**config.mk**
```make
export PLATFORM = asap7
export DESIGN_NAME = avalon_sdram_controller
export DESIGN_NICKNAME = d
export VERILOG_FILES = /design/src/rtl/sdram_pkg.sv /design/src/rtl/sdram_refresh_timer.sv /design/src/rtl/avalon_sdram_controller.sv
export SDC_FILE = /design/constraint.sdc
export NUM_CORES = 1
export LEC_CHECK = 0
export BUFFER_PORTS_ARGS = -buffer_cell BUFx2_ASAP7_75t_R
export CORE_UTILIZATION = 40
export CORNER = WC
export DETAILED_ROUTE_END_ITERATION = 8
export PLACE_DENSITY_LB_ADDON = 0.1
export SLEW_MARGIN = 20
export SYNTH_ARGS = -nofsm -noshare
export SYNTH_HDL_FRONTEND = slang
export SYNTH_SLANG_ARGS = --single-unit
export TNS_END_PERCENT = 1
```
**constraint.sdc**
```tcl
# times in ps, capacitances in fF
create_clock -name clk -period 580 [get_ports clk]
set_input_delay 58 -clock clk [delete_from_list [all_inputs] [get_ports clk]]
set_output_delay 58 -clock clk [all_outputs]
set_load 1 [all_outputs]
```
**src/rtl/sdram_pkg.sv**
```systemverilog
`timescale 1ns/1ps
// Shared SDRAM controller definitions: command encodings, FSM states,
// device timing constants and the mode-register helper.
package sdram_pkg;

  typedef enum logic [3:0] {
    CMD_MRS = 4'b0000,
    CMD_REF = 4'b0001,
    CMD_PRE = 4'b0010,
    CMD_ACT = 4'b0011,
    CMD_WR  = 4'b0100,
    CMD_RD  = 4'b0101,
    CMD_NOP = 4'b0111
  } sdram_cmd_e;

  typedef enum logic [3:0] {
    INIT_WAIT,
    INIT_PRE,
    INIT_REF,
    INIT_MRS,
    IDLE,
    ACTIVATE,
    RW,
    READ_WAIT,
    RECOVER,
    REFRESH
  } sdram_state_e;

  localparam int tRCD = 2;
  localparam int tRP  = 2;
  localparam int tRFC = 7;
  localparam int tMRD = 2;
  localparam int tWR  = 2;

  // Burst length 1, sequential, burst writes; only the CAS field varies.
  function automatic logic [12:0] mode_word(input int cas_latency);
    return (cas_latency == 3) ? 13'h030 : 13'h020;
  endfunction

endpackage

```
**src/rtl/sdram_refresh_timer.sv**
```systemverilog
`timescale 1ns/1ps
// Free-running auto-refresh interval counter; raises refresh_pending every
// REFRESH_INTERVAL enabled cycles and holds it until the controller clears it.
module sdram_refresh_timer #(
  parameter int REFRESH_INTERVAL = 780
) (
  input  logic clk,
  input  logic reset,
  input  logic enable,
  input  logic clear,
  output logic refresh_pending
);

  localparam int CW = $clog2(REFRESH_INTERVAL + 1);

  logic [CW-1:0] count_q, count_d;
  logic          pending_q, pending_d;
  logic          expire;

  always_comb begin
    count_d = count_q;
    expire  = 1'b0;
    if (!enable) begin
      count_d = '0;
    end else if (count_q == CW'(REFRESH_INTERVAL - 1)) begin
      count_d = '0;
      expire  = 1'b1;
    end else begin
      count_d = count_q + 1'b1;
    end
    pending_d = expire | (pending_q & ~clear);
  end

  always_ff @(posedge clk) begin
    if (reset) begin
      count_q   <= '0;
      pending_q <= 1'b0;
    end else begin
      count_q   <= count_d;
      pending_q <= pending_d;
    end
  end

  assign refresh_pending = pending_q;

endmodule

```
**src/rtl/avalon_sdram_controller.sv**
```systemverilog
`timescale 1ns/1ps
// Single-word Avalon-MM to SDR SDRAM controller: power-up init, one access at a
// time with auto-precharge, and periodic auto-refresh. All SDRAM pins are registered.
module avalon_sdram_controller
  import sdram_pkg::*;
#(
  parameter int CAS_LATENCY      = 2,
  parameter int INIT_CYCLES      = 10000,
  parameter int REFRESH_INTERVAL = 780
) (
  input  logic        clk,
  input  logic        reset,
  input  logic        avs_read,
  input  logic        avs_write,
  input  logic [24:0] avs_address,
  input  logic [1:0]  avs_byteenable,
  input  logic [15:0] avs_writedata,
  output logic        avs_waitrequest,
  output logic        avs_readdatavalid,
  output logic [15:0] avs_readdata,
  output logic        sdram_cs_n,
  output logic        sdram_ras_n,
  output logic        sdram_cas_n,
  output logic        sdram_we_n,
  output logic [12:0] sdram_addr,
  output logic [1:0]  sdram_ba,
  output logic [1:0]  sdram_dqm,
  output logic        sdram_cke,
  input  logic [15:0] sdram_dq_read,
  output logic [15:0] sdram_dq_write,
  output logic        sdram_dq_en
);

  localparam int CNT_W = $clog2(INIT_CYCLES + 64);

  sdram_state_e state_q, state_d;
  logic [CNT_W-1:0] cnt_q, cnt_d;
  logic        ref_idx_q, ref_idx_d;
  logic        is_write_q, is_write_d;
  logic [24:0] req_addr_q, req_addr_d;
  logic [15:0] wdata_q, wdata_d;
  logic [1:0]  be_q, be_d;

  sdram_cmd_e  cmd_q, cmd_d;
  logic [12:0] addr_q, addr_d;
  logic [1:0]  ba_q, ba_d;
  logic [1:0]  dqm_q, dqm_d;
  logic [15:0] dq_write_q, dq_write_d;
  logic        dq_en_q, dq_en_d;
  logic [15:0] rdata_q, rdata_d;
  logic        rvalid_q, rvalid_d;

  logic refresh_pending;
  logic refresh_clear;
  logic timer_en;
  logic accept;

  sdram_refresh_timer #(
    .REFRESH_INTERVAL(REFRESH_INTERVAL)
  ) u_refresh_timer (
    .clk            (clk),
    .reset          (reset),
    .enable         (timer_en),
    .clear          (refresh_clear),
    .refresh_pending(refresh_pending)
  );

  assign avs_waitrequest = reset | (state_q != IDLE) | refresh_pending;
  assign accept          = (avs_read | avs_write) & ~avs_waitrequest;

  always_comb begin
    state_d       = state_q;
    cnt_d         = cnt_q;
    ref_idx_d     = ref_idx_q;
    is_write_d    = is_write_q;
    req_addr_d    = req_addr_q;
    wdata_d       = wdata_q;
    be_d          = be_q;
    cmd_d         = CMD_NOP;
    addr_d        = addr_q;
    ba_d          = ba_q;
    dqm_d         = 2'b11;
    dq_write_d    = dq_write_q;
    dq_en_d       = 1'b0;
    rdata_d       = rdata_q;
    rvalid_d      = 1'b0;
    refresh_clear = 1'b0;
    timer_en      = 1'b1;

    case (state_q)
      INIT_WAIT: begin
        timer_en = 1'b0;
        if (cnt_q == CNT_W'(INIT_CYCLES - 1)) begin
          cmd_d   = CMD_PRE;
          addr_d  = 13'h0400;
          cnt_d   = CNT_W'(tRP - 1);
          state_d = INIT_PRE;
        end else begin
          cnt_d = cnt_q + 1'b1;
        end
      end
      INIT_PRE: begin
        timer_en = 1'b0;
        if (cnt_q == '0) begin
          cmd_d     = CMD_REF;
          cnt_d     = CNT_W'(tRFC - 1);
          ref_idx_d = 1'b0;
          state_d   = INIT_REF;
        end else begin
          cnt_d = cnt_q - 1'b1;
        end
      end
      INIT_REF: begin
        timer_en = 1'b0;
        if (cnt_q != '0) begin
          cnt_d = cnt_q - 1'b1;
        end else if (!ref_idx_q) begin
          cmd_d     = CMD_REF;
          cnt_d     = CNT_W'(tRFC - 1);
          ref_idx_d = 1'b1;
        end else begin
          cmd_d   = CMD_MRS;
          addr_d  = mode_word(CAS_LATENCY);
          ba_d    = 2'b00;
          cnt_d   = CNT_W'(tMRD - 1);
          state_d = INIT_MRS;
        end
      end
      INIT_MRS: begin
        timer_en = 1'b0;
        if (cnt_q == '0) state_d = IDLE;
        else             cnt_d   = cnt_q - 1'b1;
      end
      IDLE: begin
        // Refresh always wins over a new request; waitrequest is already high.
        if (refresh_pending) begin
          cmd_d         = CMD_REF;
          refresh_clear = 1'b1;
          cnt_d         = CNT_W'(tRFC - 1);
          state_d       = REFRESH;
        end else if (accept) begin
          cmd_d      = CMD_ACT;
          addr_d     = avs_address[22:10];
          ba_d       = avs_address[24:23];
          is_write_d = avs_write;
          req_addr_d = avs_address;
          wdata_d    = avs_writedata;
          be_d       = avs_byteenable;
          cnt_d      = CNT_W'(tRCD - 2);
          state_d    = ACTIVATE;
        end
      end
      ACTIVATE: begin
        if (cnt_q == '0) state_d = RW;
        else             cnt_d   = cnt_q - 1'b1;
      end
      RW: begin
        addr_d = {2'b00, 1'b1, req_addr_q[9:0]};
        ba_d   = req_addr_q[24:23];
        if (is_write_q) begin
          cmd_d      = CMD_WR;
          dq_en_d    = 1'b1;
          dq_write_d = wdata_q;
          dqm_d      = ~be_q;
          cnt_d      = CNT_W'(tWR + tRP - 1);
          state_d    = RECOVER;
        end else begin
          cmd_d   = CMD_RD;
          dqm_d   = 2'b00;
          cnt_d   = CNT_W'(CAS_LATENCY);
          state_d = READ_WAIT;
        end
      end
      READ_WAIT: begin
        dqm_d = 2'b00;
        if (cnt_q == '0) begin
          rdata_d  = sdram_dq_read;
          rvalid_d = 1'b1;
          cnt_d    = CNT_W'(tRP - 1);
          state_d  = RECOVER;
        end else begin
          cnt_d = cnt_q - 1'b1;
        end
      end
      RECOVER, REFRESH: begin
        if (cnt_q == '0) state_d = IDLE;
        else             cnt_d   = cnt_q - 1'b1;
      end
      default: begin
        cnt_d   = '0;
        state_d = INIT_WAIT;
      end
    endcase
  end

  always_ff @(posedge clk) begin
    if (reset) begin
      state_q    <= INIT_WAIT;
      cnt_q      <= '0;
      ref_idx_q  <= 1'b0;
      is_write_q <= 1'b0;
      req_addr_q <= '0;
      wdata_q    <= '0;
      be_q       <= '0;
      cmd_q      <= CMD_NOP;
      addr_q     <= '0;
      ba_q       <= '0;
      dqm_q      <= 2'b11;
      dq_write_q <= '0;
      dq_en_q    <= 1'b0;
      rdata_q    <= '0;
      rvalid_q   <= 1'b0;
    end else begin
      state_q    <= state_d;
      cnt_q      <= cnt_d;
      ref_idx_q  <= ref_idx_d;
      is_write_q <= is_write_d;
      req_addr_q <= req_addr_d;
      wdata_q    <= wdata_d;
      be_q       <= be_d;
      cmd_q      <= cmd_d;
      addr_q     <= addr_d;
      ba_q       <= ba_d;
      dqm_q      <= dqm_d;
      dq_write_q <= dq_write_d;
      dq_en_q    <= dq_en_d;
      rdata_q    <= rdata_d;
      rvalid_q   <= rvalid_d;
    end
  end

  assign {sdram_cs_n, sdram_ras_n, sdram_cas_n, sdram_we_n} = cmd_q;
  assign sdram_addr        = addr_q;
  assign sdram_ba          = ba_q;
  assign sdram_dqm         = dqm_q;
  assign sdram_dq_write    = dq_write_q;
  assign sdram_dq_en       = dq_en_q;
  assign sdram_cke         = 1'b1;
  assign avs_readdata      = rdata_q;
  assign avs_readdatavalid = rvalid_q;

endmodule

```
**asap7_excerpts/config.mk**
```make
# From asap7/config.mk (excerpt)
# A value set with ?= is a default, which the design's own settings replace.
export DONT_USE_CELLS          = *x1p*_ASAP7* *xp*_ASAP7*
export DONT_USE_CELLS          += SDF* ICG*
export IO_PLACER_H             ?= M4
export IO_PLACER_V             ?= M5
export MIN_ROUTING_LAYER       ?= M2
export MIN_CLK_ROUTING_LAYER   ?= M4
export MAX_ROUTING_LAYER       ?= M7
```
**asap7_excerpts/tech.lef**
```lef
# From asap7/lef/asap7_tech_1x_201209.lef (excerpt)
LAYER M2
  TYPE ROUTING ;
  DIRECTION HORIZONTAL ;
  WIDTH 0.018 ;
  PITCH 0.045 0.036 ;
END M2
LAYER M3
  TYPE ROUTING ;
  DIRECTION VERTICAL ;
  PITCH 0.036 ;
  WIDTH 0.018 ;
END M3
LAYER M4
  TYPE ROUTING ;
  DIRECTION HORIZONTAL ;
  PITCH 0.048 ;
  WIDTH 0.024 ;
END M4
LAYER M5
  TYPE ROUTING ;
  DIRECTION VERTICAL ;
  PITCH 0.048 ;
  WIDTH 0.024 ;
END M5
LAYER M6
  TYPE ROUTING ;
  DIRECTION HORIZONTAL ;
  PITCH 0.064 ;
  WIDTH 0.032 ;
END M6
LAYER M7
  TYPE ROUTING ;
  DIRECTION VERTICAL ;
  PITCH 0.064 ;
  WIDTH 0.032 ;
  TYPE ROUTING ;
  DIRECTION VERTICAL ;
END M7
# From asap7/lef/asap7sc7p5t_28_R_1x_220121a.lef (excerpt)
SITE asap7sc7p5t
  CLASS CORE ;
  SIZE 0.054 BY 0.270 ;
END asap7sc7p5t
```
**asap7_excerpts/setRC.tcl**
```tcl
# From asap7/setRC.tcl (excerpt)
# Resistance in kohm and capacitance in fF, per um of wire. Final timing uses extracted values instead.
set_layer_rc -layer M2 -resistance 4.62311E-02 -capacitance 1.84542E-01
set_layer_rc -layer M3 -resistance 3.63251E-02 -capacitance 1.53955E-01
set_layer_rc -layer M4 -resistance 2.03083E-02 -capacitance 1.89434E-01
set_layer_rc -layer M5 -resistance 1.93005E-02 -capacitance 1.71593E-01
set_layer_rc -layer M6 -resistance 1.18619E-02 -capacitance 1.76146E-01
set_layer_rc -layer M7 -resistance 1.25311E-02 -capacitance 1.47030E-01
set_wire_rc -signal -resistance 3.23151E-02 -capacitance 1.73323E-01
set_wire_rc -clock -resistance 5.13971E-02 -capacitance 1.44549E-01
```
**asap7_excerpts/cells.lib**
```liberty
/* Parts of the Liberty data used for synthesis and timing (excerpt, values as in the source). It
   holds, for a selection of cell families, the type with the most total area after synthesis of the
   first run. Some cells of the worst setup path after synthesis of the first run are included. Some
   of that path's arcs have their delay table, with only the index points near the path's slews and
   loads. Units and nominal conditions, the same in each file, are given once. Other cells,
   attributes and tables are omitted. */
/* asap7/lib/NLDM/asap7sc7p5t_AO_RVT_SS_nldm_211120.lib.gz */
library (asap7sc7p5t_AO_RVT_SS_nldm_211120) {
  delay_model : table_lookup;
  capacitive_load_unit (1,ff);
  leakage_power_unit : "1pW";
  time_unit : "1ps";
  voltage_unit : "1V";
  nom_temperature : 100;
  nom_voltage : 0.63;
  operating_conditions (PVT_0P63V_100C) {
    process : 1;
    temperature : 100;
    voltage : 0.63;
  }
  lu_table_template (delay_template_7x7_x1) {
    variable_1 : input_net_transition;
    variable_2 : total_output_net_capacitance;
  }
  cell (AO21x1_ASAP7_75t_R) {
    area : 0.08748;
    leakage_power () {
      value : 1595.57;
    }
    pin (Y) {
      direction : output;
      function : "(A1 * A2) + (B)";
    }
    pin (A1) {
      direction : input;
      capacitance : 0.514506;
      rise_capacitance : 0.514506;
      fall_capacitance : 0.50706;
    }
    pin (A2) {
      direction : input;
      capacitance : 0.528252;
      rise_capacitance : 0.528014;
      fall_capacitance : 0.528252;
    }
    pin (B) {
      direction : input;
      capacitance : 0.529141;
      rise_capacitance : 0.525341;
      fall_capacitance : 0.529141;
    }
  }
  cell (AO21x2_ASAP7_75t_R) {
    area : 0.10206;
    pin (Y) {
      direction : output;
      function : "(A1 * A2) + (B)";
      timing () {
        related_pin : "A2";
        timing_sense : positive_unate;
        timing_type : combinational;
        cell_rise (delay_template_7x7_x1) {
          index_1 ("20, 40");
          index_2 ("1.44, 2.88");
          values ( \
            "34.1196, 39.844", \
            "40.4318, 46.1308" \
          );
        }
      }
    }
    pin (A1) {
      direction : input;
      capacitance : 0.514953;
      rise_capacitance : 0.514953;
      fall_capacitance : 0.508024;
    }
    pin (A2) {
      direction : input;
      capacitance : 0.529686;
      rise_capacitance : 0.529686;
      fall_capacitance : 0.529582;
    }
    pin (B) {
      direction : input;
      capacitance : 0.530288;
      rise_capacitance : 0.526534;
      fall_capacitance : 0.530288;
    }
  }
}
/* asap7/lib/NLDM/asap7sc7p5t_INVBUF_RVT_SS_nldm_220122.lib.gz */
library (asap7sc7p5t_INVBUF_RVT_SS_nldm_211120) {
  lu_table_template (delay_template_7x7_x1) {
    variable_1 : input_net_transition;
    variable_2 : total_output_net_capacitance;
  }
  cell (BUFx2_ASAP7_75t_R) {
    area : 0.0729;
    leakage_power () {
      value : 1885.9;
    }
    pin (Y) {
      direction : output;
      function : "A";
    }
    pin (A) {
      direction : input;
      capacitance : 0.5065;
      rise_capacitance : 0.5065;
      fall_capacitance : 0.506375;
    }
  }
  cell (BUFx6f_ASAP7_75t_R) {
    area : 0.1458;
    pin (Y) {
      direction : output;
      function : "A";
      timing () {
        related_pin : "A";
        timing_sense : positive_unate;
        timing_type : combinational;
        cell_rise (delay_template_7x7_x1) {
          index_1 ("10, 20, 40");
          index_2 ("2.88, 5.76");
          values ( \
            "22.4354, 26.2877", \
            "26.0903, 29.8465", \
            "32.6793, 36.4116" \
          );
        }
      }
    }
    pin (A) {
      direction : input;
      capacitance : 1.11924;
      rise_capacitance : 1.11924;
      fall_capacitance : 1.11802;
    }
  }
}
/* asap7/lib/NLDM/asap7sc7p5t_OA_RVT_SS_nldm_211120.lib.gz */
library (asap7sc7p5t_OA_RVT_SS_nldm_211120) {
  lu_table_template (delay_template_7x7_x1) {
    variable_1 : input_net_transition;
    variable_2 : total_output_net_capacitance;
  }
  cell (OA211x2_ASAP7_75t_R) {
    area : 0.11664;
    leakage_power () {
      value : 2244.72;
    }
    pin (Y) {
      direction : output;
      function : "(A1 * B * C) + (A2 * B * C)";
    }
    pin (A1) {
      direction : input;
      capacitance : 0.452518;
      rise_capacitance : 0.450054;
      fall_capacitance : 0.452518;
    }
    pin (A2) {
      direction : input;
      capacitance : 0.481403;
      rise_capacitance : 0.481403;
      fall_capacitance : 0.480953;
    }
    pin (B) {
      direction : input;
      capacitance : 0.364942;
      rise_capacitance : 0.364942;
      fall_capacitance : 0.359935;
    }
    pin (C) {
      direction : input;
      capacitance : 0.375156;
      rise_capacitance : 0.375156;
      fall_capacitance : 0.368269;
    }
  }
  cell (OA21x2_ASAP7_75t_R) {
    area : 0.10206;
    pin (Y) {
      direction : output;
      function : "(A1 * B) + (A2 * B)";
      timing () {
        related_pin : "A2";
        timing_sense : positive_unate;
        timing_type : combinational;
        cell_rise (delay_template_7x7_x1) {
          index_1 ("10, 20");
          index_2 ("1.44, 2.88");
          values ( \
            "31.1378, 36.9426", \
            "34.4244, 40.1702" \
          );
        }
      }
    }
    pin (A1) {
      direction : input;
      capacitance : 0.513005;
      rise_capacitance : 0.508331;
      fall_capacitance : 0.513005;
    }
    pin (A2) {
      direction : input;
      capacitance : 0.542924;
      rise_capacitance : 0.542924;
      fall_capacitance : 0.542145;
    }
    pin (B) {
      direction : input;
      capacitance : 0.531608;
      rise_capacitance : 0.531608;
      fall_capacitance : 0.525547;
    }
  }
}
/* asap7/lib/NLDM/asap7sc7p5t_SEQ_RVT_SS_nldm_220123.lib */
library (asap7sc7p5t_SEQ_RVT_SS_nldm_220123) {
  lu_table_template (delay_template_7x7) {
    variable_1 : input_net_transition;
    variable_2 : total_output_net_capacitance;
  }
  cell (DFFHQNx1_ASAP7_75t_R) {
    area : 0.2916;
    leakage_power () {
      value : 3148.24;
    }
    pin (QN) {
      direction : output;
      function : "IQN";
      timing () {
        related_pin : "CLK";
        timing_sense : non_unate;
        timing_type : rising_edge;
        cell_rise (delay_template_7x7) {
          index_1 ("5, 10");
          index_2 ("1.44, 2.88, 5.76, 11.52");
          values ( \
            "76.5347, 89.0468, 110.158, 148.157", \
            "78.3365, 90.8545, 111.962, 149.964" \
          );
        }
      }
    }
    pin (CLK) {
      direction : input;
      capacitance : 0.446638;
      rise_capacitance : 0.446567;
      fall_capacitance : 0.446638;
    }
    pin (D) {
      direction : input;
      capacitance : 0.524726;
      rise_capacitance : 0.524726;
      fall_capacitance : 0.518657;
    }
    ff (IQN,IQNN) {
      clocked_on : "CLK";
      next_state : "!D";
    }
  }
}
/* asap7/lib/NLDM/asap7sc7p5t_SIMPLE_RVT_SS_nldm_211120.lib.gz */
library (asap7sc7p5t_SIMPLE_RVT_SS_nldm_211120) {
  lu_table_template (delay_template_7x7_x1) {
    variable_1 : input_net_transition;
    variable_2 : total_output_net_capacitance;
  }
  cell (AND3x1_ASAP7_75t_R) {
    area : 0.08748;
    pin (Y) {
      direction : output;
      function : "(A * B * C)";
      timing () {
        related_pin : "C";
        timing_sense : positive_unate;
        timing_type : combinational;
        cell_rise (delay_template_7x7_x1) {
          index_1 ("10, 20");
          index_2 ("0.72, 1.44");
          values ( \
            "35.3801, 41.2775", \
            "37.4584, 43.3285" \
          );
        }
      }
    }
    pin (A) {
      direction : input;
      capacitance : 0.548668;
      rise_capacitance : 0.547046;
      fall_capacitance : 0.548668;
    }
    pin (B) {
      direction : input;
      capacitance : 0.511133;
      rise_capacitance : 0.511133;
      fall_capacitance : 0.501984;
    }
    pin (C) {
      direction : input;
      capacitance : 0.510343;
      rise_capacitance : 0.510343;
      fall_capacitance : 0.499426;
    }
  }
  cell (AND4x2_ASAP7_75t_R) {
    area : 0.11664;
    pin (Y) {
      direction : output;
      function : "(A * B * C * D)";
      timing () {
        related_pin : "B";
        timing_sense : positive_unate;
        timing_type : combinational;
        cell_rise (delay_template_7x7_x1) {
          index_1 ("40, 80");
          index_2 ("2.88, 5.76");
          values ( \
            "65.751, 77.7386", \
            "75.0341, 87.1622" \
          );
        }
      }
    }
    pin (A) {
      direction : input;
      capacitance : 0.551918;
      rise_capacitance : 0.551509;
      fall_capacitance : 0.551918;
    }
    pin (B) {
      direction : input;
      capacitance : 0.510145;
      rise_capacitance : 0.510145;
      fall_capacitance : 0.500609;
    }
    pin (C) {
      direction : input;
      capacitance : 0.506516;
      rise_capacitance : 0.506516;
      fall_capacitance : 0.496073;
    }
    pin (D) {
      direction : input;
      capacitance : 0.524189;
      rise_capacitance : 0.524189;
      fall_capacitance : 0.512559;
    }
  }
  cell (NAND2x1_ASAP7_75t_R) {
    area : 0.08748;
    leakage_power () {
      value : 1019.9;
    }
    pin (Y) {
      direction : output;
      function : "(!A) + (!B)";
    }
    pin (A) {
      direction : input;
      capacitance : 0.924899;
      rise_capacitance : 0.924899;
      fall_capacitance : 0.89242;
    }
    pin (B) {
      direction : input;
      capacitance : 0.924444;
      rise_capacitance : 0.924352;
      fall_capacitance : 0.924444;
    }
  }
}
```
# Cells and area after synthesis of the first run, for the excerpt's cell types

Instances and area:

| cell                          | count | total area (µm²) |
|---|---|---|
| DFFHQNx1                      | 115   | 33.534 |
| OA211x2                       | 54    | 6.299 |
| BUFx2                         | 72    | 5.249 |
| AO21x1                        | 55    | 4.811 |
| OA21x2                        | 45    | 4.593 |
| NAND2x1                       | 51    | 4.461 |
| AND3x1                        | 26    | 2.274 |
| BUFx6f                        | 8     | 1.166 |
| AND4x2                        | 2     | 0.233 |
| AO21x2                        | 1     | 0.102 |
| types not in the excerpt (30) | 258   | 24.873 |
| all cells                     | 687   | 87.597 |

# Worst setup path after synthesis of the first run, arc by arc

Ideal clock, no wire load.

Path kind: reg2reg
Launch clock arrival: 0.0 ps

Arc by arc:

| cell     | arc       | edge in and out | slew at the input (ps) | output load (fF) | arc delay (ps) |
|---|---|---|---|---|---|
| DFFHQNx1 | CLK -> QN | rise -> rise    | 0.0                    | 4.05             | 95.8 |
| AND4x2   | B -> Y    | rise -> rise    | 74.4                   | 2.90             | 73.8 |
| AND5x2   | D -> Y    | rise -> rise    | 37.8                   | 1.42             | 65.3 |
| AO21x2   | A2 -> Y   | rise -> rise    | 25.6                   | 1.12             | 34.6 |
| BUFx6f   | A -> Y    | rise -> rise    | 17.2                   | 5.28             | 28.2 |
| AND5x2   | B -> Y    | rise -> rise    | 18.8                   | 2.94             | 60.4 |
| BUFx6f   | A -> Y    | rise -> rise    | 35.9                   | 5.12             | 34.2 |
| AND3x1   | C -> Y    | rise -> rise    | 19.0                   | 0.54             | 35.8 |
| OA21x2   | A2 -> Y   | rise -> rise    | 18.1                   | 0.52             | 30.2 |

Arrival time: 458.3 ps
Required time: 551.7 ps
Path slack: 93.4 ps

==> results of run 1 <==
-- kinds of logic (layout without fill, tap and decap cells) --
logic type	after synthesis	count (layout)	share of synthesized area [%]
buffers and inverters	165	329	12.2
other	2	2	0.0999
xor gates and xnor gates	15	15	2.75
AOI/OAI and AO/OA	232	232	29.9
and+or+nand+nor	158	158	16.9
DFF	115	115	38.3
-- per-layer routing --
layer	global-route usage, %	vias to the layer above	wire (µm)
M1	-	2617	-
M2	17.5	3402	717
M3	16.6	314	893
M4	2.88	81	142
M5	2.49	2	67
M6	0	0	0
M7	0	-	0
-- through the flow --
stage                     power (µW)  instance area, µm²  instances
after floorplan                  569                87.6        687
after global placement           592                93.7        843
after detailed placement         594                93.7        843
after CTS                        803                 105        956
after global routing             829                 105        959
final                            801                 105        959
-- synth_stat cells (2+ instances only) --
cell / n / area, µm²
OR4x1: 5 / 0.510
NAND2x1: 51 / 4.46
AO221x1: 3 / 0.437
INVx1: 76 / 3.32
AND5x2: 2 / 0.583
AND4x1: 2 / 0.204
OA211x2: 54 / 6.30
BUFx6f: 8 / 1.17
OR3x1: 26 / 2.27
BUFx5: 3 / 0.350
BUFx2: 72 / 5.25
OR2x4: 3 / 0.350
AND3x1: 26 / 2.27
BUFx3: 5 / 0.437
XNOR2x2: 14 / 2.25
NOR2x1: 15 / 1.31
AO32x1: 6 / 0.700
AOI21x1: 9 / 1.05
DFFHQNx1: 115 / 33.5
AND2x2: 8 / 0.700
AOI211x1: 18 / 3.15
OAI21x1: 38 / 4.43
AND5x1: 2 / 0.233
OA21x2: 45 / 4.59
OR2x2: 11 / 0.962
AO21x1: 55 / 4.81
AND4x2: 2 / 0.233
-- worst reg2reg max path, stage by stage, from the launching register on --
cell      delay, ps
DFFHQNx1        109
AND4x2           84
AND4x1           77
BUFx2            87
NAND2x1          86
OA211x2          79
-- report_power, final --
group          total [µW]  internal (µW)  leakage (µW)  switching [µW]
sequential            280            249         0.301            30.4
clock                 206            118        0.0987            87.5
combinational         316            158          1.02             156
total                 801            525          1.42             274
-- layout make-up --
type | count | area [µm²] | area share, %
Timing Repair Buffer | 221 | 16.4 | 15.5
Multi-Input combinational cell | 405 | 43.3 | 41.1
Tap cell | 108 | 3.15 | 2.99
Clock buffer | 21 | 3.92 | 3.72
Sequential cell | 115 | 33.5 | 31.8
Inverter | 76 | 3.34 | 3.17
Tie cell | 2 | 0.0875 | 0.0830
Clock inverter | 11 | 1.74 | 1.65
-- registers in the layout, summed over array words and instances, names as in the netlist --
signal and flops:
wdata_q 16, u_refresh_timer.count_q 10, be_q 2, ref_idx_q 1, sdram_dqm 2, sdram_ba 2, u_refresh_timer.refresh_pending 1, avs_readdatavalid 1
sdram_dq_write 16, req_addr_q 12, cmd_q 3, state_q 4, sdram_addr 13, avs_readdata 16, sdram_dq_en 1, is_write_q 1
cnt_q 14
-- path summary, 6_finish.rpt --
path                endpoint  cells past startpoint             from
min           req_addr_q[24]                      3  avs_address[24]
min reg2reg    sdram_addr[9]                      1    sdram_addr[9]
max reg2reg  avs_readdata[4]                      5         cnt_q[2]
max          avs_readdata[4]                      5         cnt_q[2]
-- layout by cell type, fill, tap and decap left out, types with 4 or more instances in the layout --
| cell | count |
|---|---|
| AND2x2 | 8 |
| AND3x1 | 26 |
| AO21x1 | 55 |
| AO32x1 | 6 |
| AOI211x1 | 18 |
| AOI21x1 | 9 |
| BUFx10 | 18 |
| BUFx2 | 216 |
| BUFx3 | 4 |
| DFFHQNx1 | 115 |
| INVx1 | 75 |
| INVx5 | 5 |
| NAND2x1 | 51 |
| NOR2x1 | 15 |
| OA211x2 | 54 |
| OA21x2 | 45 |
| OAI21x1 | 38 |
| OR2x2 | 11 |
| OR3x1 | 26 |
| OR4x1 | 5 |
| XNOR2x2 | 14 |
-- repair_timing --
action / 4_1_cts / 5_1_grt
setup endpoints to repair: 0 / 0
gates resized for setup: 0 / 0
setup buffers: 0 / 0
hold buffers: 81 / 3
endpoints found under the hold margin: 52 / 3
==> reports/metrics.csv, run 1 <==
stage,metric,value,unit
sta,final hold vios,0,
sta,fin worst setup slack,47.7,ps
yosys,Syn Inst Count,687,
worst_setup_path,Worst Path Max Fanout,21,
die,die footprint,282,µm²
die,chip width,16.8,µm
yosys,Synth async-reset ratio,0,%
die,CORE AREA,215,µm²
yosys,ys flop type,DFFHQNx1,
yosys,cell area after synthesis,87.6,µm²
clock_network,CTS tree,built,
run,max_cap viols,0,
power_and_ir_drop,Power Dens Cells,7590,mW/mm²
power_and_ir_drop,peak supply drop,0.00214,V
detailed_routing,drt drc,0,
clock_network,clock tree root driver cell,BUFx4,
clock_network,Worst-path clk slew,22,ps
sta,Setup TNS,0,ps
final_layout,fin util,49.1,%
final_layout,layout cell share with drive strength beyond 1,47.1,%
placed_design,Detail Placement HPWL,1300,µm
sta,max-slew violations,0,
yosys,synth warn,1,
detailed_routing,drt total wl,1820,µm
clock_network,worst skew pair latency,121,ps
detailed_routing,routed vias/inst,6.69,
die,die height,16.8,µm
worst_setup_path,CP Cell Sequence,AND4x2 -> AND4x1 -> BUFx2 -> NAND2x1 -> OA211x2,
worst_setup_path,cell family with most CP delay,simple AND/OR/NAND/NOR gates,
sta,RSZ-0062 raised after global routing,no,
grt,GR Util All Layers,8.10,%
yosys,Yosys reg bits,115,
die,effective utilization at floorplan,40.8,%
sta,fraction of the cycle the final worst path needs,91.8,%
yosys,sequential share of the synthesized area,38.3,%
grt,vias in the first global route,6433,
worst_setup_path,flop2flop setup slack,48,ps
yosys,syn avg cell area,0.128,µm²
detailed_routing,First-pass DRT Iterations,3,
clock_network,CTS Buf Count,17,
worst_setup_path,Worst EP required,689,ps
sta,Max transition margin,21.6,%
clock_network,H-tree levels,4,
worst_setup_path,"Slowest-stage cell, CP",DFFHQNx1,
yosys,Syn Nets,750,
worst_hold_path,Hold Crit Class,in2reg,
detailed_routing,DR WL/cell,1.90,µm
final_layout,Area growth syn-to-layout,20.4,%
grt,first-pass GRT wire length,2990,µm
clock_network,worst-case clock buffer depth,2,
final_layout,Final Net Count,901,
worst_setup_path,Worst Path Arrival,642,ps
sta,Worst Tran Pin Value,251,ps
sta,worst hold slack,4.10,ps
detailed_routing,Vias,6416,
worst_setup_path,Setup CP Type,reg2reg,
sta,final setup fails,0,
sta,post-route minimum period,532,ps
detailed_routing,starting DRC count in detailed routing,139,
yosys,Yosys cell types,40,
die,floorplan row count,54,
placed_design,worst slack at placement,57.2,ps
clock_network,CTS Sinks,115,
die,I/O pin count,120,
worst_setup_path,nature of the critical path startpoint,flip-flop,
power_and_ir_drop,total leakage power,1.42,µW
worst_setup_path,crit-path max cell delay,109,ps
final_layout,antenna diode count,0,
outcome,status,finished clean,
sta,Peak Freq,1.88,GHz
worst_setup_path,WP buf/inv,1,
detailed_routing,DRT antenna net count,0,
placed_design,routability cong.,0.553,
placed_design,Port Buffers,117,
grt,largest net degree at the start of global routing,68,
sta,Layout Skew,8.05,ps
final_layout,Filler cells,1112,
worst_setup_path,CP endpoint kind,flip-flop,
grt,GRT overflow,0,
Note: power is estimated with default switching activity, not from simulation.
==> run 2, diff against run 1 <==
SETUP_SLACK_MARGIN = 50.0   (was unset)
==> run 2 against run 1 <==
Final cell count did not move. Critical path type unchanged. Total power rose by 0.18%. Largest power group unchanged. Setup slack gained 15 ps. Critical path depth grew 1. Clock skew hardly changed. Largest cell class unchanged. Sequential power hardly changed. Global-route usage stayed put.
==> reports/metrics.csv, run 2 (same netlist as run 1, synthesis figures left out) <==
stage,metric,value,unit,change
detailed_routing,drt drc,0,,unchanged
worst_setup_path,Worst Path Max Fanout,21,,unchanged
placed_design,Port Buffers,117,,unchanged
sta,final hold vios,0,,unchanged
final_layout,layout cell share with drive strength beyond 1,47.5,%,+0.35 points
final_layout,area of the multi-input gates,43.4,µm²,+0.20%
final_layout,Area growth syn-to-layout,20.5,%,
worst_setup_path,Setup CP Type,reg2reg,,
final_layout,antenna diode count,0,,unchanged
sta,RSZ-0062 raised after global routing,yes,,
grt,vias in the first global route,6433,,unchanged
final_layout,Filler cells,1112,,unchanged
sta,worst hold slack,4.08,ps,-0.0192 ps
final_layout,FF+latch area,33.6,µm²,about the same
sta,Layout Skew,8.04,ps,-0.00251 ps
die,floorplan row count,54,,unchanged
detailed_routing,starting DRC count in detailed routing,139,,unchanged
worst_setup_path,Worst Path Arrival,606,ps,-36 ps
power_and_ir_drop,P_sw,275,µW,+0.26%
final_layout,Final Net Count,901,,unchanged
detailed_routing,routed length on M3,893,µm,unchanged
power_and_ir_drop,cell-internal power,526,µW,+0.14%
sta,Peak Freq,1.93,GHz,+2.8%
grt,first-pass GRT wire length,2990,µm,unchanged
clock_network,clock tree root driver cell,BUFx4,,
die,CORE AREA,215,µm²,unchanged
detailed_routing,routed vias/inst,6.69,,about the same
placed_design,Cells after DPL,843,,unchanged
sta,Worst Tran Pin Value,251,ps,unchanged
die,chip width,16.8,µm,unchanged
die,effective utilization at floorplan,40.8,%,unchanged
die,die footprint,282,µm²,unchanged
grt,GR Util All Layers,8.10,%,unchanged
worst_setup_path,nature of the critical path startpoint,flip-flop,,
power_and_ir_drop,peak supply drop,0.00214,V,about the same
power_and_ir_drop,switch share,34.2,%,about the same
detailed_routing,M4 WL,142,µm,unchanged
detailed_routing,DR WL/cell,1.90,µm,unchanged
final_layout,Final Instance Count excl. Fillers,959,,unchanged
clock_network,worst-case clock buffer depth,2,,unchanged
sta,max-slew violations,0,,unchanged
worst_setup_path,Worst EP required,668,ps,-21 ps
sta,Setup TNS,0,ps,unchanged
detailed_routing,M2 WL,717,µm,unchanged
detailed_routing,Vias,6417,,+0.016%
detailed_routing,drt total wl,1820,µm,unchanged
run,max_cap viols,0,,unchanged
sta,post-route minimum period,518,ps,-14.6 ps
final_layout,most frequent cells in the layout,"BUFx2 (216), DFFHQNx1 (113), INVx1 (75)",,
grt,GRT overflow,0,,unchanged
die,die height,16.8,µm,unchanged
sta,final setup fails,0,,unchanged
power_and_ir_drop,power share of the clock group,25.6,%,about the same
clock_network,CTS Sinks,115,,unchanged
power_and_ir_drop,total leakage power,1.43,µW,+0.15%
clock_network,Worst-path clk slew,22,ps,about the same
outcome,status,finished clean,,
clock_network,worst skew pair latency,121,ps,about the same
grt,largest net degree at the start of global routing,68,,unchanged
detailed_routing,First-pass DRT Iterations,3,,unchanged
die,I/O pin count,120,,unchanged
detailed_routing,DRT antenna net count,0,,unchanged
placed_design,routability cong.,0.553,,unchanged
final_layout,"most common cell after layout, fill and taps aside",BUFx2,,
power_and_ir_drop,Power Dens Cells,7600,mW/mm²,about the same
power_and_ir_drop,combinational share of power,39.5,%,about the same
worst_hold_path,Hold Crit Class,in2reg,,
clock_network,CTS tree,built,,
clock_network,CTS Buf Count,17,,unchanged
placed_design,Detail Placement HPWL,1300,µm,unchanged
power_and_ir_drop,register share of total power,34.9,%,about the same
sta,fraction of the cycle the final worst path needs,89.3,%,-2.5 points
worst_setup_path,CP endpoint kind,flip-flop,,
clock_network,H-tree levels,4,,unchanged
sta,Max transition margin,21.6,%,unchanged
-- run 2: routing by layer --
layer  share of wire, %  GRT usage (%)
M7                    0              0
M6                    0              0
M5                  3.7           2.49
M4                  7.8           2.88
M3                   49           16.6
M2                   39           17.5
-- run 2: critical path, stage by stage (launching register included) --
cell and delay (ps):
DFFHQNx1 109, AND4x2 83, AND4x1 76, BUFx2 89
OR2x2 68, NAND2x1 31, AOI211x1 25
-- run 2: area by class of cell --
type | count | area share [%]
Clock buffer | 21 | 3.71
Clock inverter | 11 | 1.64
Inverter | 76 | 3.16
Multi-Input combinational cell | 405 | 41.1
Sequential cell | 115 | 31.8
Tap cell | 108 | 2.98
Tie cell | 2 | 0.0829
Timing Repair Buffer | 221 | 15.5
-- run 2: final timing paths --
| check | from | endpoint | slack (ps) | depth (start not counted) |
|---|---|---|---|---|
| worst min-delay path | avs_address[24] | req_addr_q[24] | 4 | 3 |
| worst min register to register | sdram_addr[9] | sdram_addr[9] | 85 | 1 |
| worst max register to register | cnt_q[2] | state_q[2] | 62 | 6 |
| worst max-delay path | cnt_q[2] | state_q[2] | 62 | 6 |
-- run 2: power groups by stage --
stage          clock network, µW  registers (µW)  logic [µW]
6_report                     206             280         317
3_3_place_gp                   0             286         306
3_5_place_dp                   0             286         308
2_1_floorplan                  0             278         291
4_1_cts                      208             280         316
5_1_grt                      215             283         333
-- run 2: timing repair --
item,CTS,global route
resized for setup,1,3
setup buffers,0,0
hold endpoints to repair,52,3
hold buffers,81,3
gates cloned,0,0
endpoints found under the setup margin,16,18
-- run 2: through the flow --
step / total power [µW] / setup WS, ps / utilization (%) / cell area (µm²)
2_1_floorplan: 569 / 93.4 / - / 87.6
3_3_place_gp: 592 / 66.7 / 43.6 / 93.7
3_5_place_dp: 594 / 57.2 / 43.6 / 93.7
4_1_cts: 804 / 53.0 / 49.0 / 105
5_1_grt: 830 / 45.0 / 49.1 / 106
6_report: 802 / 62.3 / 49.1 / 106
==> run 3, diff against run 2 <==
BUFFER_PORTS_ARGS = -buffer_cell BUFx3_ASAP7_75t_R   (was -buffer_cell BUFx2_ASAP7_75t_R)
SKIP_LAST_GASP = 1   (was unset)
==> run 3 against run 2 <==
Total power is 4.7% higher. Critical path depth is 1 higher. Clock skew is 0.62 ps lower. Die area stayed put. Worst hold slack better by 5.7 ps. Sequential share of layout area is 0.83 points lower. Setup slack worse by 2.4 ps. Global-route usage hardly changed. Register-to-register slack worse by 2 ps. Largest cell class unchanged. Via count is 0.61% higher.
==> reports/metrics.csv, run 3 (same netlist as run 1, synthesis figures left out) <==
stage,metric,value,unit,change
outcome,status,finished clean,,
sta,post-route minimum period,520,ps,+2.37 ps
detailed_routing,Vias,6456,,+0.61%
sta,max-slew violations,0,,unchanged
final_layout,layout cell share with drive strength beyond 1,47.7,%,+0.20 points
grt,largest net degree at the start of global routing,68,,unchanged
sta,Worst Tran Pin Value,256,ps,+5.08 ps
final_layout,Area growth syn-to-layout,23.6,%,
worst_setup_path,WP buf/inv,1,,unchanged
sta,RSZ-0062 raised after global routing,yes,,
die,floorplan row count,54,,unchanged
detailed_routing,DRT antenna net count,0,,unchanged
detailed_routing,drt drc,0,,unchanged
final_layout,antenna diode count,0,,unchanged
clock_network,CTS Buf Count,17,,unchanged
die,effective utilization at floorplan,40.8,%,unchanged
placed_design,Port Buffers,117,,unchanged
power_and_ir_drop,Power Dens Cells,7760,mW/mm²,+2.1%
run,max_cap viols,0,,unchanged
clock_network,CTS tree,built,,
clock_network,worst-case clock buffer depth,2,,unchanged
sta,Setup TNS,0,ps,unchanged
sta,Layout Skew,7.43,ps,-0.617 ps
sta,final hold vios,0,,unchanged
clock_network,clock tree root driver cell,BUFx4,,
worst_setup_path,crit-path max cell delay,108,ps,about the same
detailed_routing,routed vias/inst,6.68,,-0.12%
clock_network,Post-CTS Setup Bufs,0,,unchanged
grt,GR Util All Layers,8.05,%,-0.041 points
worst_hold_path,Hold Crit Start,sdram_dq_read[9],,
worst_hold_path,hold path cells,3,,unchanged
sta,final setup fails,0,,unchanged
power_and_ir_drop,total leakage power,1.53,µW,+7.5%
worst_setup_path,capturing point of the worst reg2reg path,cnt_q[2],,
sta,Max transition margin,20.0,%,-1.6 points
clock_network,Worst-path clk slew,23,ps,about the same
worst_setup_path,R2R Path Start,cnt_q[5],,
worst_setup_path,R2R depth,7,,+1
final_layout,Filler cells,1077,,-3.1%
detailed_routing,DR WL/cell,1.93,µm,+1.8%
worst_setup_path,nature of the critical path startpoint,flip-flop,,
detailed_routing,First-pass DRT Iterations,3,,unchanged
die,CORE AREA,215,µm²,unchanged
die,chip width,16.8,µm,unchanged
worst_setup_path,Worst Path Arrival,625,ps,+19 ps
worst_setup_path,flop2flop setup slack,60,ps,-2 ps
grt,vias in the first global route,6264,,-2.6%
placed_design,placed cell areas,95.3,µm²,+1.8%
worst_setup_path,Worst Path Max Fanout,21,,unchanged
worst_hold_path,Hold Crit Class,in2reg,,
worst_setup_path,Setup CP Type,reg2reg,,
placed_design,Detail Placement HPWL,1310,µm,+1.0%
clock_network,CTS Sinks,115,,unchanged
detailed_routing,M4 WL,131,µm,-7.7%
die,die footprint,282,µm²,unchanged
clock_network,H-tree levels,4,,unchanged
die,I/O pin count,120,,unchanged
sta,fraction of the cycle the final worst path needs,89.7,%,+0.41 points
final_layout,most frequent cells in the layout,"BUFx3 (120), DFFHQNx1 (115), BUFx2 (107)",,
sta,Peak Freq,1.92,GHz,-0.46%
worst_setup_path,Worst EP required,685,ps,+17 ps
clock_network,worst skew pair latency,122,ps,about the same
worst_setup_path,"Slowest-stage cell, CP",DFFHQNx1,,
placed_design,worst slack at placement,59.4,ps,+2.17 ps
power_and_ir_drop,peak supply drop,0.00317,V,+48%
worst_setup_path,critical path's most frequent cell,AND4x1,,
grt,first-pass GRT wire length,2970,µm,-0.90%
detailed_routing,routed length on M3,915,µm,+2.5%
detailed_routing,drt total wl,1870,µm,+2.6%
worst_setup_path,CP Cell Sequence,AND4x2 -> AND4x1 -> BUFx2 -> OA21x2 -> OR3x1 -> AND4x1 -> AOI211x1,,
grt,GRT overflow,0,,unchanged
die,die height,16.8,µm,unchanged
detailed_routing,M2 WL,765,µm,+6.7%
final_layout,Final Net Count,909,,+0.89%
worst_setup_path,cell family with most CP delay,simple AND/OR/NAND/NOR gates,,
worst_hold_path,WHS Endpoint,avs_readdata[9],,
worst_setup_path,critical path depth,7,,+1
final_layout,"most common cell after layout, fill and taps aside",BUFx3,,
worst_setup_path,CP endpoint kind,flip-flop,,
detailed_routing,starting DRC count in detailed routing,151,,+8.6%
placed_design,routability cong.,0.558,,+0.83%
final_layout,Final Instance Area,108,µm²,+2.6%
sta,fin worst setup slack,59.9,ps,-2.37 ps
[run 3: cell count changes in the layout (fill, tap and decap cells not counted), moves of 2 or more]
cell      before  now
BUFx2        216  107
BUFx6f         2    0
BUFx3          4  120
BUFx24         0    3
DFFHQNx1     113  115
DFFHQNx2       2    0
[run 3: timing repair]
| action | CTS | global route |
|---|---|---|
| hold buffers | 89 | 2 |
| endpoints found under the hold margin | 58 | 2 |
| endpoints found under the setup margin | 0 | 17 |
| resized for setup | 0 | 1 |
[run 3: area by class of cell]
cell class / count / area (µm²) / area share, %
Clock buffer: 21 / 4.88 / 4.51
Sequential cell: 115 / 33.5 / 31.0
Clock inverter: 10 / 1.39 / 1.28
Timing Repair Buffer: 229 / 18.5 / 17.1
Inverter: 76 / 3.34 / 3.08
Tap cell: 108 / 3.15 / 2.91
Multi-Input combinational cell: 405 / 43.4 / 40.1
Tie cell: 2 / 0.0875 / 0.0808
[run 3: through the flow]
step                cells  power (µW)  util (%)  hold slack [ps]
CTS                   964         842      50.3            0.203
finish                966         840      50.4             9.77
detailed placement    844         600      44.4             84.8
global placement      844         598      44.4             85.6
global route          966         867      50.4            0.736
floorplan             687         569         -             75.1
[run 3: worst max path at each step]
stage | from | end | slack, ps
5_1_grt | cnt_q[5] | cnt_q[2] | 47
4_1_cts | cnt_q[5] | avs_readdata[1] | 51
3_5_place_dp | cnt_q[5] | avs_readdata[14] | 59
6_report | cnt_q[5] | cnt_q[2] | 60
3_3_place_gp | cnt_q[5] | avs_readdata[14] | 69
2_1_floorplan | cnt_q[5] | sdram_addr[11] | 93
[run 3: report_power, final]
part           internal [µW]  switching [µW]
Clock                    149            87.2
Sequential               249            28.4
Combinational            164             161
[run 3: tightest hold or removal path, cell delays in order]
cell	delay [ps]
BUFx2	23
BUFx3	24
OA211x2	46
[run 3: layer usage]
| metal | track usage [%] | up-vias | part of all wire (%) |
|---|---|---|---|
| M5 | 2.16 | 0 | 2.9 |
| M2 | 18.3 | 3454 | 41 |
| M6 | 0 | 0 | 0 |
| M1 | - | 2632 | - |
| M4 | 2.56 | 73 | 7.0 |
| M7 | 0 | - | 0 |
| M3 | 16.2 | 297 | 49 |
